$ cat src/rtl/hex7seg_scan_decoder.sv
// Receiver for a time-multiplexed active-low 7-segment hex stream: reassembles
// six digits into a 24-bit word and publishes it once it is stable across frames.
module hex7seg_scan_decoder #(
    parameter int unsigned STABLE_FRAMES = 2,
    parameter int unsigned DIGIT_TIMEOUT = 1024
) (
    input  logic        clk_i,
    input  logic        reset_i,
    input  logic        seg_valid_i,
    input  logic [6:0]  seg_i,
    input  logic [5:0]  dig_sel_i,
    output logic [23:0] data_o,
    output logic        data_valid_o,
    output logic        frame_err_o,
    output logic        nibble_err_o
);
    localparam int unsigned TW = $clog2(DIGIT_TIMEOUT + 1);
    localparam int unsigned SW = $clog2(STABLE_FRAMES + 1);

    typedef enum logic {IDLE, COLLECT} state_e;

    state_e        state_q, state_d;
    logic [5:0]    mask_q, mask_d;
    logic [23:0]   asm_q, asm_d;
    logic [23:0]   cand_q, cand_d;
    logic          cand_ok_q, cand_ok_d;
    logic [23:0]   data_q, data_d;
    logic          pub_q, pub_d;
    logic [TW-1:0] tmo_q, tmo_d;
    logic [SW-1:0] stab_q, stab_d;
    logic          dv_q, dv_d, fe_q, fe_d, ne_q, ne_d;

    logic [3:0]    nib;
    logic          nib_ok;
    logic [2:0]    idx;
    logic [23:0]   asm_ins;

    // Active-low segment pattern to hex nibble
    always_comb begin
        nib    = 4'h0;
        nib_ok = 1'b1;
        case (seg_i)
            7'h40: nib = 4'h0;
            7'h79: nib = 4'h1;
            7'h24: nib = 4'h2;
            7'h30: nib = 4'h3;
            7'h19: nib = 4'h4;
            7'h12: nib = 4'h5;
            7'h02: nib = 4'h6;
            7'h78: nib = 4'h7;
            7'h00: nib = 4'h8;
            7'h18: nib = 4'h9;
            7'h08: nib = 4'hA;
            7'h03: nib = 4'hB;
            7'h46: nib = 4'hC;
            7'h21: nib = 4'hD;
            7'h06: nib = 4'hE;
            7'h0E: nib = 4'hF;
            default: nib_ok = 1'b0;
        endcase
    end

    always_comb begin
        idx = 3'd0;
        for (int k = 0; k < 6; k++) begin
            if (dig_sel_i[k]) idx = 3'(k);
        end
        asm_ins = (asm_q & ~(24'hF << {idx, 2'b00})) | (24'(nib) << {idx, 2'b00});
    end

    // Next-state: beat classification, timeout, frame completion and publish
    always_comb begin
        state_d   = state_q;
        mask_d    = mask_q;
        asm_d     = asm_q;
        cand_d    = cand_q;
        cand_ok_d = cand_ok_q;
        data_d    = data_q;
        pub_d     = pub_q;
        tmo_d     = tmo_q;
        stab_d    = stab_q;
        dv_d      = 1'b0;
        fe_d      = 1'b0;
        ne_d      = 1'b0;
        if (seg_valid_i) begin
            if (!$onehot(dig_sel_i) || !nib_ok) begin
                fe_d    = !$onehot(dig_sel_i);
                ne_d    = $onehot(dig_sel_i);
                mask_d  = 6'h00;
                tmo_d   = '0;
                stab_d  = '0;
                state_d = IDLE;
            end else if (|(mask_q & dig_sel_i)) begin
                fe_d    = 1'b1;
                stab_d  = '0;
                mask_d  = dig_sel_i;
                asm_d   = asm_ins;
                tmo_d   = '0;
                state_d = COLLECT;
            end else begin
                mask_d  = mask_q | dig_sel_i;
                asm_d   = asm_ins;
                tmo_d   = '0;
                state_d = COLLECT;
                if (&mask_d) begin
                    mask_d  = 6'h00;
                    state_d = IDLE;
                    if (cand_ok_q && asm_d == cand_q) begin
                        if (stab_q != SW'(STABLE_FRAMES)) stab_d = stab_q + SW'(1);
                    end else begin
                        cand_d    = asm_d;
                        cand_ok_d = 1'b1;
                        stab_d    = SW'(1);
                    end
                    if (stab_d == SW'(STABLE_FRAMES) && (!pub_q || cand_d != data_q)) begin
                        data_d = cand_d;
                        dv_d   = 1'b1;
                        pub_d  = 1'b1;
                    end
                end
            end
        end else if (state_q == COLLECT) begin
            if (tmo_q == TW'(DIGIT_TIMEOUT - 1)) begin
                fe_d    = 1'b1;
                mask_d  = 6'h00;
                tmo_d   = '0;
                stab_d  = '0;
                state_d = IDLE;
            end else begin
                tmo_d = tmo_q + TW'(1);
            end
        end
    end

    always_ff @(posedge clk_i) begin
        if (reset_i) begin
            state_q   <= IDLE;
            mask_q    <= 6'h00;
            asm_q     <= 24'h0;
            cand_q    <= 24'h0;
            cand_ok_q <= 1'b0;
            data_q    <= 24'h0;
            pub_q     <= 1'b0;
            tmo_q     <= '0;
            stab_q    <= '0;
            dv_q      <= 1'b0;
            fe_q      <= 1'b0;
            ne_q      <= 1'b0;
        end else begin
            state_q   <= state_d;
            mask_q    <= mask_d;
            asm_q     <= asm_d;
            cand_q    <= cand_d;
            cand_ok_q <= cand_ok_d;
            data_q    <= data_d;
            pub_q     <= pub_d;
            tmo_q     <= tmo_d;
            stab_q    <= stab_d;
            dv_q      <= dv_d;
            fe_q      <= fe_d;
            ne_q      <= ne_d;
        end
    end

    assign data_o       = data_q;
    assign data_valid_o = dv_q;
    assign frame_err_o  = fe_q;
    assign nibble_err_o = ne_q;
endmodule

$ cat config.mk
export PLATFORM = ihp-sg13g2
export DESIGN_NAME = hex7seg_scan_decoder
export DESIGN_NICKNAME = d
export VERILOG_FILES = /design/src/rtl/hex7seg_scan_decoder.sv
export SDC_FILE = /design/constraint.sdc
export NUM_CORES = 1
export LEC_CHECK = 0
export BUFFER_PORTS_ARGS = -buffer_cell sg13g2_buf_1
export CORE_ASPECT_RATIO = 2
export CORE_MARGIN = 22
export CORE_UTILIZATION = 55
export CTS_CLUSTER_DIAMETER = 30
export DETAILED_ROUTE_END_ITERATION = 10
export PLACE_DENSITY = 0.77
export SLEW_MARGIN = 20
export SYNTH_ARGS = -nofsm -noshare
export SYNTH_HDL_FRONTEND = slang
export SYNTH_SLANG_ARGS = --single-unit
$ cat constraint.sdc
create_clock -name clk_i -period 6.1 [get_ports clk_i]
set_input_delay 1.525 -clock clk_i [delete_from_list [all_inputs] [get_ports clk_i]]
set_output_delay 1.525 -clock clk_i [all_outputs]
set_load 0.01 [all_outputs]
==> results.rst, run 1 <==
.. list-table::
   :header-rows: 1

   * - Metric
     - Value
   * - Setup_tns
     - 0 ns
   * - Number of synthesized register bits
     - just under 100
   * - Number of max-fanout violations in the final report
     - 1
   * - Non-filler instance count after layout
     - around 1,000
   * - Well-tap cell count
     - 0
   * - Final worst-path cycle share
     - 73.3%
   * - Die area
     - between 0.03 and 0.04 mm^2
   * - Tightest Hold Check Type
     - reg2reg
   * - Post-Place Cells
     - ~1,000
   * - Count of cell types in the netlist
     - 37
   * - Violated checks
     - fanout limit
   * - PwrDens
     - roughly 110 mW/mm^2
   * - Number of maximum-capacitance constraint violations
     - 0
   * - DR vias/cell
     - roughly 6.7
   * - DR vias
     - between 6,000 and 7,000
   * - Hold Fails Final Rpt
     - 0
   * - Yosys synthesis warning count
     - 1
   * - Primary flip-flop cell chosen by synthesis mapping
     - sg13g2_dfrbpq_1
   * - Arrival time reported for the critical path endpoint
     - 4.64 ns
   * - Number of global-route vias before repair
     - roughly 6,400
   * - Count of endpoints failing setup in the final report
     - 0
   * - Post-CTS sizing
     - 0
   * - GR Overflow Total
     - 0
   * - Antenna diode count
     - 0
   * - Total length of routed wires
     - roughly 30,000 um
   * - Share of Yosys cell area claimed by the top area cell type
     - a little under two fifths
   * - Fraction of layout instances using a drive strength above 1
     - roughly 6.7%
   * - VDD IR-drop max
     - around 2.4 mV
   * - Max-slew violations
     - 0
   * - Number of buffers added for setup after CTS
     - 0
   * - Worst clock skew
     - between 0.009 and 0.01 ns
   * - Clock period minus worst slack
     - 4.47 ns
   * - Most frequent cells in the layout
     - 99 x sg13g2_nor2_1, 98 x sg13g2_buf_1, 97 x sg13g2_dfrbpq_1, 97 x sg13g2_tiehi, 83 x sg13g2_nand2_1
   * - Required arrival time at the worst endpoint
     - approximately 6.3 ns
   * - Worst Path Max Fanout
     - 8
   * - Min-Delay Startpoint
     - tmo_q[10]$_SDFFE_PP0P_
   * - Status
     - finished, violations left
   * - Fillers
     - approximately 1,200
   * - Area added between synthesis and finish
     - 11.3%
   * - Level count of the clock H-tree
     - 4
   * - Mean area per synthesized cell
     - between 10 and 15 um^2
   * - Number of nets with antenna violations after routing
     - 0
   * - Port buffer count
     - 42
   * - Finished Core Util
     - approximately 62%
   * - RR Startpoint
     - mask_q[4]$_SDFFE_PP0P_
   * - Wire length of the first global-routing pass
     - between 40,000 and 50,000 um
   * - RSZ-0062 raised after global routing
     - false
   * - Sink Count
     - 97
   * - Static power due to leakage
     - a little under 600 nW
   * - Relative slew slack
     - about three quarters
   * - CTS hold repair buffers
     - 0
   * - Synth top area cells
     - sg13g2_dfrbpq_1 38%, sg13g2_nor2_1 5.7%, sg13g2_a21oi_1 5.1%, sg13g2_nand2_1 4.8%, sg13g2_nand2b_1 4.1%
   * - Initial antenna violation count
     - 0
   * - Worst Setup Path Type
     - in2reg
   * - Number of design-rule violations left by the first detailed-router iteration
     - just over 600
   * - Category of the worst setup path capture point
     - flip-flop
   * - CP startpoint
     - dig_sel_i[5]
   * - Cell type contributing the most total cell area after synthesis
     - sg13g2_dfrbpq_1
   * - Aggregate global-route resource usage
     - about 11%
   * - Die span in y
     - 257 um
   * - Floorplan row count
     - 56
   * - Metal2 track demand over resource
     - 30.2%
   * - Startpoint Class
     - primary input
   * - Clock tree from TritonCTS
     - built
   * - Worst-case clock buffer depth
     - 2
   * - Transition time at the pin with the least slew margin
     - 0.627 ns
   * - Total Power
     - approximately 1.5 mW
   * - Proportion of synthesized chip area in sequential cells
     - a little under two fifths
   * - Post-Synthesis Cells
     - 886
   * - Leading cell type in the layout, fill and taps excluded
     - sg13g2_nor2_1
   * - Largest net degree at the start of global routing
     - 17
   * - Number of iterations in the first detailed-routing pass
     - 5
   * - Clock transition at path regs
     - approximately 0.03 ns
   * - Width of the die
     - roughly 150 um
   * - Most used routing layer
     - Metal2
   * - Summed instance area of the synthesized netlist
     - 0.0125 mm^2
   * - Sum of net half-perimeters after detailed placement
     - roughly 24,000 um
   * - Skew-Pair Late Insertion Delay
     - around 0.3 ns
   * - Root buf cell
     - sg13g2_buf_8
   * - Final estimated routing congestion in global placement
     - between 0.5 and 0.6
   * - Metal3 track demand over resource
     - approximately 13%
   * - Initial Util
     - a little under three fifths
   * - F_max
     - 224 MHz
   * - Detailed-route DRC error count
     - 0
   * - Inserted Clock Buffers
     - 17
   * - Final-stage net count
     - about 1,000
   * - GR Metal4 Demand/Resource
     - between 2 and 2.5%
   * - Number of ports placed on the die boundary
     - between 40 and 50
   * - Core area
     - around 0.022 mm^2
   * - Average wire per cell in the routed design
     - 28.4 um
==> layout make-up <==
cell class,count,area (um^2),share of cell area [%]
Clock inverter,15,81.6,0.587
Sequential cell,97,4750,34.1
Timing Repair Buffer,98,711,5.11
Tie cell,97,704,5.06
Inverter,30,163,1.17
Multi-Input combinational cell,686,6760,48.5
Clock buffer,17,749,5.38
==> critical path, stage by stage <==
cell and delay [ns]:
sg13g2_buf_1 0.12, sg13g2_buf_1 0.19, sg13g2_nor4_2 0.30, sg13g2_nand2_2 0.19, sg13g2_buf_1 0.20, sg13g2_nor4_1 0.15, sg13g2_nand3_1 0.19, sg13g2_and3_1 0.16
sg13g2_nor4_2 0.14, sg13g2_nand4_1 0.22, sg13g2_nor4_2 0.40, sg13g2_buf_1 0.25, sg13g2_buf_1 0.20, sg13g2_buf_1 0.21, sg13g2_nand2_2 0.09, sg13g2_a21oi_2 0.08
==> synthesized netlist by cell type (9+ instances only) <==
master and instances:
sg13g2_nor2b_1 39, sg13g2_buf_1 39, sg13g2_nand2_1 83, sg13g2_nand2_2 25
sg13g2_a221oi_1 13, sg13g2_and2_1 17, sg13g2_nand4_1 19, sg13g2_buf_2 13
sg13g2_a22oi_1 39, sg13g2_buf_4 12, sg13g2_xor2_1 12, sg13g2_a21oi_1 70
sg13g2_a21oi_2 15, sg13g2_dfrbpq_1 97, sg13g2_xnor2_1 29, sg13g2_a21o_1 9
sg13g2_nor2_1 99, sg13g2_nor3_1 37, sg13g2_nand2b_1 57, sg13g2_inv_1 30
sg13g2_mux2_1 10, sg13g2_o21ai_1 47, sg13g2_nand3_1 15
==> layer usage <==
layer	part of all wire, %	vias up	wire, um
Metal2	50	3123	14800
Metal3	34	487	10100
Metal4	16	12	4580
Metal5	0.17	-	50
Metal1	-	3295	-
==> state kept, by name, summed over array words and instances (netlist names), 2 cells and up <==
| register | flops |
|---|---|
| stab_q | 2 |
| asm_q | 24 |
| tmo_q | 11 |
| data_o | 24 |
| mask_q | 6 |
| cand_q | 24 |
==> cells by family (layout without fill, tap and decap cells) <==
kind of cell	count (synthesis)	after routing	synth area share, %
xor+xnor	41	41	4.76
simple gates	442	442	31.8
compound gates	193	193	16.0
buf+inv	102	160	7.94
other cells	1	97	0.0580
mux	10	10	1.45
flops	97	97	38.0
==> worst paths after layout <==
| kind | end | slack (ns) | cells past startpoint |
|---|---|---|---|
| max reg2reg | data_o[17]$_SDFFE_PP0P_ | 3.46 | 12 |
| max | data_o[17]$_SDFFE_PP0P_ | 1.63 | 16 |
| min | tmo_q[10]$_SDFFE_PP0P_ | 0.28 | 2 |
| min reg2reg | tmo_q[10]$_SDFFE_PP0P_ | 0.28 | 2 |
==> through the flow <==
| stage | area, um^2 | worst slack (ns) | hold WS (ns) |
|---|---|---|---|
| after CTS | 13900 | 1.77 | 0.282 |
| after global placement | 13100 | 1.63 | 0.272 |
| final | 13900 | 1.63 | 0.279 |
| after detailed placement | 13100 | 1.46 | 0.273 |
| after global routing | 13900 | 1.51 | 0.305 |
| after floorplan | 13200 | 2.74 | 0.257 |
==> report_power, final <==
| part | switching, mW | internal [mW] | total (mW) |
|---|---|---|---|
| clock network | 0.205 | 0.400 | 0.605 |
| logic | 0.0578 | 0.0232 | 0.0811 |
| registers | 0.000409 | 0.862 | 0.862 |
Note: power is estimated with default switching activity, not from simulation.
==> run 2: changes to the inputs <==
--- a/config.mk
+++ b/config.mk
@@ -5,13 +5,14 @@
 export SDC_FILE = /design/constraint.sdc
 export NUM_CORES = 1
 export LEC_CHECK = 0
+export ABC_AREA = 1
 export BUFFER_PORTS_ARGS = -buffer_cell sg13g2_buf_1
 export CORE_ASPECT_RATIO = 2
 export CORE_MARGIN = 22
 export CORE_UTILIZATION = 55
 export CTS_CLUSTER_DIAMETER = 30
 export DETAILED_ROUTE_END_ITERATION = 10
-export PLACE_DENSITY = 0.77
+export PLACE_DENSITY = 0.81
 export SLEW_MARGIN = 20
 export SYNTH_ARGS = -nofsm -noshare
 export SYNTH_HDL_FRONTEND = slang
==> constraint.sdc (replaced) <==
create_clock -name clk_i -period 4 [get_ports clk_i]
set_input_delay 1 -clock clk_i [delete_from_list [all_inputs] [get_ports clk_i]]
set_output_delay 1 -clock clk_i [all_outputs]
set_load 0.01 [all_outputs]
==> run 2 against run 1 <==
The flow still finishes with violations (fanout limit). First-iteration DRC count is 20% lower. Largest cell class unchanged. Cell area fell by 6.6%. Clock power grew 51%.
==> results.rst, run 2 <==
.. list-table::
   :header-rows: 1

   * - Metric
     - Value
   * - Sw power
     - about 0.4 mW
   * - Setup_tns
     - 0 ns
   * - Level count of the clock H-tree
     - 4
   * - Detailed-route DRC error count
     - 0
   * - Post-CTS sizing
     - 0
   * - DR vias
     - 5,917
   * - Violated checks
     - fanout limit
   * - Number of ports placed on the die boundary
     - 43
   * - Critical path cell sequence
     - buf_1 -> nor3_2 -> nand2_2 -> inv_2 -> a21oi_2 -> buf_2 -> buf_2 -> nand3_1 -> nand2_2 -> xnor2_1 -> nand2_1 -> nor2_1 -> nand2_2 -> nor2_2 -> nand3_1 -> nor2b_2 -> buf_1 -> buf_1 -> nand3_1 -> nand2_1 -> nor2b_1
   * - Aggregate global-route resource usage
     - 9.02%
   * - Die area
     - 0.0358 mm^2
   * - RSZ-0062 raised after global routing
     - false
   * - Most used routing layer
     - Metal2
   * - Sink Count
     - a little under 100
   * - Antenna diode count
     - 0
   * - RR Startpoint
     - asm_q[1]$_SDFFE_PP0P_
   * - Yosys synthesis warning count
     - 1
   * - Number of maximum-capacitance constraint violations
     - 0
   * - Worst hold endpoint
     - tmo_q[10]$_SDFFE_PP0P_
   * - Startpoint Class
     - primary input
   * - Cell internal pwr
     - ~2 mW
   * - Primary flip-flop cell chosen by synthesis mapping
     - sg13g2_dfrbpq_1
   * - Arrival time reported for the critical path endpoint
     - between 3 and 4 ns
   * - Most frequent cells in the layout
     - 163 x sg13g2_nand2_1, 116 x sg13g2_inv_1, 97 x sg13g2_dfrbpq_1, 97 x sg13g2_tiehi, 93 x sg13g2_nor2_1
   * - Final worst-path cycle share
     - about 82%
   * - Metal3 track demand over resource
     - between 10% and 20%
   * - Floorplan row count
     - 53
   * - Synthesized-area fraction occupied by ao, oa, aoi and oai cells
     - 11.6%
   * - Number of nets with antenna violations after routing
     - 0
   * - Width of the die
     - 145 um
   * - Die span in y
     - roughly 250 um
   * - Worst Setup Path Type
     - in2reg
   * - Transition time at the pin with the least slew margin
     - 0.342 ns
   * - Sum of net half-perimeters after detailed placement
     - approximately 19,000 um
   * - Dominant combinational cell family by area after synthesis
     - simple AND/OR/NAND/NOR gates
   * - Worst Path Max Fanout
     - 8
   * - Most frequent cells after synthesis
     - 163 x sg13g2_nand2_1, 101 x sg13g2_inv_1, 97 x sg13g2_dfrbpq_1
   * - Fraction of layout instances using a drive strength above 1
     - a little over a tenth
   * - Tightest Hold Check Type
     - reg2reg
   * - Endpoint of the most critical register-to-register path
     - data_o[7]$_SDFFE_PP0P_
   * - Worst clock skew
     - between 0.007 and 0.008 ns
   * - Leading cell type in the layout, fill and taps excluded
     - sg13g2_nand2_1
   * - Static power due to leakage
     - ~500 nW
   * - Number of max-fanout violations in the final report
     - 1
   * - Worst reg-to-reg path cell count
     - 15
   * - Sequential share of power
     - roughly 56%
   * - Metal2 track demand over resource
     - 26.8%
   * - F_max
     - between 300 and 400 MHz
   * - Min-Delay Startpoint
     - tmo_q[10]$_SDFFE_PP0P_
   * - PwrDens
     - 182 mW/mm^2
   * - Number of iterations in the first detailed-routing pass
     - 4
   * - Cell with the most instances after synthesis
     - sg13g2_nand2_1
   * - Number of synthesized register bits
     - between 90 and 100
   * - Core area
     - 0.0202 mm^2
   * - CTS hold repair buffers
     - 0
   * - Area added between synthesis and finish
     - 15.2%
   * - Inserted Clock Buffers
     - 17
   * - Hold Path Cell Cnt
     - 1
   * - Share of synthesized area spent on multiplexers
     - 0%
   * - Average wire per cell in the routed design
     - ~22 um
   * - Root buf cell
     - sg13g2_buf_8
   * - Highest cell delay on the worst timing path
     - 0.29 ns
   * - VDD IR-drop max
     - 2.38 mV
   * - Number of buffers added for setup after CTS
     - 0
   * - Count of endpoints failing setup in the final report
     - 0
   * - Required arrival time at the worst endpoint
     - between 4 and 5 ns
   * - Clock period minus worst slack
     - 3.30 ns
   * - Final estimated routing congestion in global placement
     - between 0.5 and 0.6
   * - Slack of the worst reg-to-reg path
     - ~2.1 ns
   * - Status
     - finished, violations left
   * - Final-stage net count
     - slightly above 1,000
   * - Instance area after placement
     - between 0.01 and 0.015 mm^2
   * - XOR/XNOR share of the synthesized area
     - under 10%
   * - Switching share of total power
     - between 10% and 20%
   * - GR Metal4 Demand/Resource
     - 0.451%
   * - Synth top area cells
     - sg13g2_dfrbpq_1 42%, sg13g2_nand2_1 10%, sg13g2_nor2_1 6.0%, sg13g2_a21oi_1 5.5%, sg13g2_inv_1 4.9%
   * - Category of the worst setup path capture point
     - flip-flop
   * - Number of design-rule violations left by the first detailed-router iteration
     - around 490
   * - Proportion of synthesized chip area in sequential cells
     - 42.1%
   * - Standard cell with the maximum stage delay on the critical path
     - sg13g2_nor3_2
   * - Combinational fraction of design power
     - 5.6%
   * - Max-slew violations
     - 0
   * - Largest net degree at the start of global routing
     - 17
   * - DR vias/cell
     - roughly 5.7
   * - Summed instance area of the synthesized netlist
     - 0.0113 mm^2
   * - Share of Yosys cell area claimed by the top area cell type
     - a little over two fifths
   * - Clock transition at path regs
     - roughly 0.030 ns
   * - Initial Util
     - 55.9%
   * - Skew-Pair Late Insertion Delay
     - 0.30 ns
   * - Relative slew slack
     - about 86%
   * - Cell type contributing the most total cell area after synthesis
     - sg13g2_dfrbpq_1
   * - Mean area per synthesized cell
     - 13.3 um^2
   * - Clock network power share
     - approximately 39%
   * - Number of global-route vias before repair
     - about 5,500
   * - Well-tap cell count
     - 0
   * - Initial antenna violation count
     - 0
   * - Post-Synthesis Cells
     - between 800 and 900
   * - GR Overflow Total
     - 0
   * - Worst-case clock buffer depth
     - 2
   * - Total length of routed wires
     - about 23,000 um
   * - Port buffer count
     - between 40 and 50
   * - Synthesized-area fraction occupied by and/or/nand/nor cells
     - about a third
   * - Clock tree from TritonCTS
     - built
   * - Count of cell types in the netlist
     - 30
   * - Hold Fails Final Rpt
     - 0
   * - Wire length of the first global-routing pass
     - between 30,000 and 40,000 um
   * - Final design area excluding fillers
     - around 0.013 mm^2
run 2: routing by layer:
layer | wire length [um] | vias to the layer above | share of wire [%]
Metal5 | 0 | - | 0
Metal1 | - | 3025 | -
Metal2 | 13100 | 2663 | 57
Metal4 | 1790 | 0 | 7.8
Metal3 | 8120 | 229 | 35
run 2: kinds of logic (layout without fill, tap and decap cells):
logic type                Yosys count  count (layout)
xor gates and xnor gates           18              18
DFF                                97              97
AOI/OAI and AO/OA                 139             139
buffers and inverters             142             226
other                               1              97
and+or+nand+nor                   454             454
run 2: worst max-delay path by stage:
stage | start | to | slack (ns) | depth (start not counted)
after global placement | seg_i[5] | data_o[7]$_SDFFE_PP0P_ | 0.40 | 21
final | seg_i[5] | data_o[7]$_SDFFE_PP0P_ | 0.70 | 21
after floorplan | seg_i[5] | data_o[13]$_SDFFE_PP0P_ | 1.30 | 21
after CTS | seg_i[5] | data_o[4]$_SDFFE_PP0P_ | 0.75 | 20
after detailed placement | seg_i[5] | data_o[7]$_SDFFE_PP0P_ | 0.45 | 21
after global routing | seg_i[5] | data_o[4]$_SDFFE_PP0P_ | 0.52 | 20
run 2: power by group through the flow:
stage                     sequential [mW]  clock (mW)  combinational (mW)
after floorplan                      1.33           0              0.0943
after global placement               1.33           0               0.126
after global routing                 1.32       0.963               0.148
after detailed placement             1.33           0               0.127
final                                1.32       0.914               0.132
after CTS                            1.32       0.923               0.128
run 2: worst max-delay path: cells and delay by family:
family                 cells  cell delay, ns
AO/OA/AOI/OAI              1            0.04
XOR/XNOR                   1            0.11
AND/OR/NAND/NOR           13            1.52
buffers and inverters      6            0.81
run 2: metrics by stage:
| stage | cells | power (mW) | utilization, % | hold slack [ns] | worst slack [ns] |
|---|---|---|---|---|---|
| floorplan | 947 | 1.43 | - | 0.257 | 1.30 |
| global placement | 999 | 1.46 | 60.2 | 0.266 | 0.397 |
| detailed placement | 999 | 1.46 | 60.2 | 0.270 | 0.446 |
| CTS | 1031 | 2.37 | 64.3 | 0.280 | 0.751 |
| finish | 1031 | 2.37 | 64.3 | 0.277 | 0.704 |
| global route | 1031 | 2.43 | 64.3 | 0.290 | 0.516 |
run 2: final cells by class:
| class | count | area, um^2 |
|---|---|---|
| Sequential cell | 97 | 4750 |
| Multi-Input combinational cell | 611 | 5470 |
| Tie cell | 97 | 704 |
| Clock buffer | 17 | 749 |
| Fill cell | 1131 | 7200 |
| Inverter | 109 | 608 |
| Timing Repair Buffer | 85 | 628 |
| Clock inverter | 15 | 81.6 |
==> run 3: changes to the inputs <==
==> constraint.sdc (replaced) <==
create_clock -name clk_i -period 2.75 [get_ports clk_i]
set_input_delay 0.6875 -clock clk_i [delete_from_list [all_inputs] [get_ports clk_i]]
set_output_delay 0.6875 -clock clk_i [all_outputs]
set_load 0.01 [all_outputs]
==> run 3 against run 2 <==
Sequential power is 45% higher. Non-clock buffer count up 55. Clock power up 47%. Combinational power increased by 53%. Largest cell class unchanged. The flow still finishes with violations (fanout limit). Via count increased by 3.9%. Largest power group unchanged.
==> results.rst, run 3 (synthesis results as in run 2) <==
.. list-table::
   :header-rows: 1

   * - Metric
     - Value
   * - Status
     - finished, violations left
   * - Violated checks
     - fanout limit
   * - Count of endpoints failing setup in the final report
     - 0
   * - Sum of net half-perimeters after detailed placement
     - 19,200 um
   * - Initial Util
     - 55.9%
   * - Startpoint Class
     - primary input
   * - Non-filler instance count after layout
     - about 1,100
   * - Die area
     - between 0.03 and 0.04 mm^2
   * - Required arrival time at the worst endpoint
     - between 2 and 3 ns
   * - Category of the worst setup path capture point
     - flip-flop
   * - Final-stage net count
     - approximately 1,100
   * - Well-tap cell count
     - 0
   * - VDD IR-drop max
     - ~4.5 mV
   * - Number of ports placed on the die boundary
     - 43
   * - Average wire per cell in the routed design
     - about 22 um
   * - Instance area after placement
     - 0.0127 mm^2
   * - Largest net degree at the start of global routing
     - 17
   * - Setup Slack @ Placement
     - -0.0262 ns
   * - Clock tree from TritonCTS
     - built
   * - Number of buffers added for setup after CTS
     - 0
   * - Critical path cell sequence
     - buf_1 -> nor3_2 -> nand2_2 -> inv_2 -> a21oi_2 -> buf_2 -> nand3_1 -> nand2_2 -> xnor2_1 -> nand2_1 -> nor2_1 -> nand2_2 -> nor2_2 -> nand3_1 -> nor2b_2 -> nand2_2 -> buf_4 -> nand2b_2 -> nor2b_2
   * - Floorplan row count
     - 53
   * - Transition time at the pin with the least slew margin
     - about 0.35 ns
   * - DR vias
     - between 6,000 and 7,000
   * - Relative slew slack
     - approximately 86%
   * - Number of max-fanout violations in the final report
     - 1
   * - Area added between synthesis and finish
     - 20.1%
   * - Highest cell delay on the worst timing path
     - ~0.30 ns
   * - Kind of cell adding the most delay to the critical path
     - simple AND/OR/NAND/NOR gates
   * - Number of design-rule violations left by the first detailed-router iteration
     - 510
   * - Port buffer count
     - 42
   * - Core area
     - 0.0202 mm^2
   * - Wire length of the first global-routing pass
     - approximately 37,000 um
   * - Final worst setup slack
     - around 0.24 ns
   * - Number of global-route vias before repair
     - ~5,600
   * - Final worst-path cycle share
     - about nine tenths
   * - Width of the die
     - ~150 um
   * - Aggregate global-route resource usage
     - under 10%
   * - Hold Fails Final Rpt
     - 0
   * - F_max
     - between 300 and 400 MHz
   * - Root buf cell
     - sg13g2_buf_8
   * - PwrDens
     - around 260 mW/mm^2
   * - Inserted Clock Buffers
     - 17
   * - Worst-case clock buffer depth
     - 2
   * - Number of maximum-capacitance constraint violations
     - 0
   * - GR Overflow Total
     - 0
   * - Number of iterations in the first detailed-routing pass
     - 6
   * - Post-Place Cells
     - between 1,000 and 1,500
   * - Number of nets with antenna violations after routing
     - 0
   * - FF/Latch Area
     - 0.00475 mm^2
   * - Clock transition at path regs
     - around 0.03 ns
   * - Die span in y
     - between 200 and 250 um
   * - Total length of routed wires
     - approximately 23,000 um
   * - Clock period minus worst slack
     - 2.51 ns
   * - Worst Path Max Fanout
     - 8
   * - Detailed-route DRC error count
     - 0
   * - Leading cell type in the layout, fill and taps excluded
     - sg13g2_nand2_1
   * - CTS hold repair buffers
     - 0
   * - Skew-Pair Late Insertion Delay
     - ~0.30 ns
   * - Final design area excluding fillers
     - roughly 0.014 mm^2
   * - Post-CTS sizing
     - 0
   * - Fraction of layout instances using a drive strength above 1
     - 12.3%
   * - Arrival time reported for the critical path endpoint
     - 2.69 ns
   * - Tightest Hold Check Type
     - reg2reg
   * - Final estimated routing congestion in global placement
     - 0.508
   * - RSZ-0062 raised after global routing
     - false
   * - Antenna diode count
     - 0
   * - Critical path buffers and inverters
     - 4
   * - Static power due to leakage
     - roughly 480 nW
   * - Fillers
     - 1,081
   * - Total Power
     - roughly 3.5 mW
   * - Worst Setup Path Type
     - in2reg
   * - Most common cell type on the critical path
     - sg13g2_nand2_2
   * - Area occupied by multi-input gates
     - 0.00547 mm^2
   * - Level count of the clock H-tree
     - 4
   * - Max-slew violations
     - 0
   * - Most frequent cells in the layout
     - 163 x sg13g2_nand2_1, 116 x sg13g2_inv_1, 114 x sg13g2_buf_1
   * - Sink Count
     - 97
   * - Initial antenna violation count
     - 0
   * - DR vias/cell
     - between 5 and 6
   * - Worst clock skew
     - 0.00533 ns
   * - Standard cell with the maximum stage delay on the critical path
     - sg13g2_nor3_2
[run 3: cell count changes in the layout (fill, tap and decap cells not counted)]
cell | before | now
sg13g2_buf_2 | 2 | 16
sg13g2_buf_1 | 82 | 114
sg13g2_buf_8 | 1 | 8
sg13g2_buf_4 | 1 | 3
[run 3: cell type report]
| class | count | share of cell area [%] |
|---|---|---|
| multi-input cells | 611 | 40.4 |
| flip-flops and latches | 97 | 35.1 |
| clock inverters | 15 | 0.603 |
| clock buffers | 17 | 5.53 |
| inverters | 109 | 4.49 |
| repair buffers | 140 | 8.72 |
| tie cells | 97 | 5.20 |
[run 3: path summary, 6_finish.rpt]
check | startpoint | cells past startpoint | endpoint | slack, ns
min | tmo_q[10]$_SDFFE_PP0P_ | 1 | tmo_q[10]$_SDFFE_PP0P_ | 0.27
max reg2reg | asm_q[13]$_SDFFE_PP0P_ | 16 | data_o[22]$_SDFFE_PP0P_ | 1.10
max | seg_i[5] | 19 | data_o[22]$_SDFFE_PP0P_ | 0.24
min reg2reg | tmo_q[10]$_SDFFE_PP0P_ | 1 | tmo_q[10]$_SDFFE_PP0P_ | 0.27
[run 3: power breakdown]
group / switching, mW / internal [mW]
clock: 0.451 / 0.887
sequential: 0.00211 / 1.92
combinational: 0.140 / 0.0625
[run 3: routing by layer]
metal / up-vias / routed length (um) / track usage (%)
Metal1: 3137 / - / -
Metal2: 2692 / 13000 / 27.5
Metal3: 319 / 8100 / 10.9
Metal4: 2 / 2300 / 0.695
Metal5: - / 4 / 0
[run 3: per-stage QoR]
step | hold slack, ns | setup TNS [ns] | util (%)
after global routing | 0.283 | 0 | 67.1
after floorplan | 0.257 | 0 | -
final | 0.273 | 0 | 67.1
after global placement | 0.269 | 0 | 63.0
after CTS | 0.277 | 0 | 67.1
after detailed placement | 0.269 | -0.0946 | 63.0
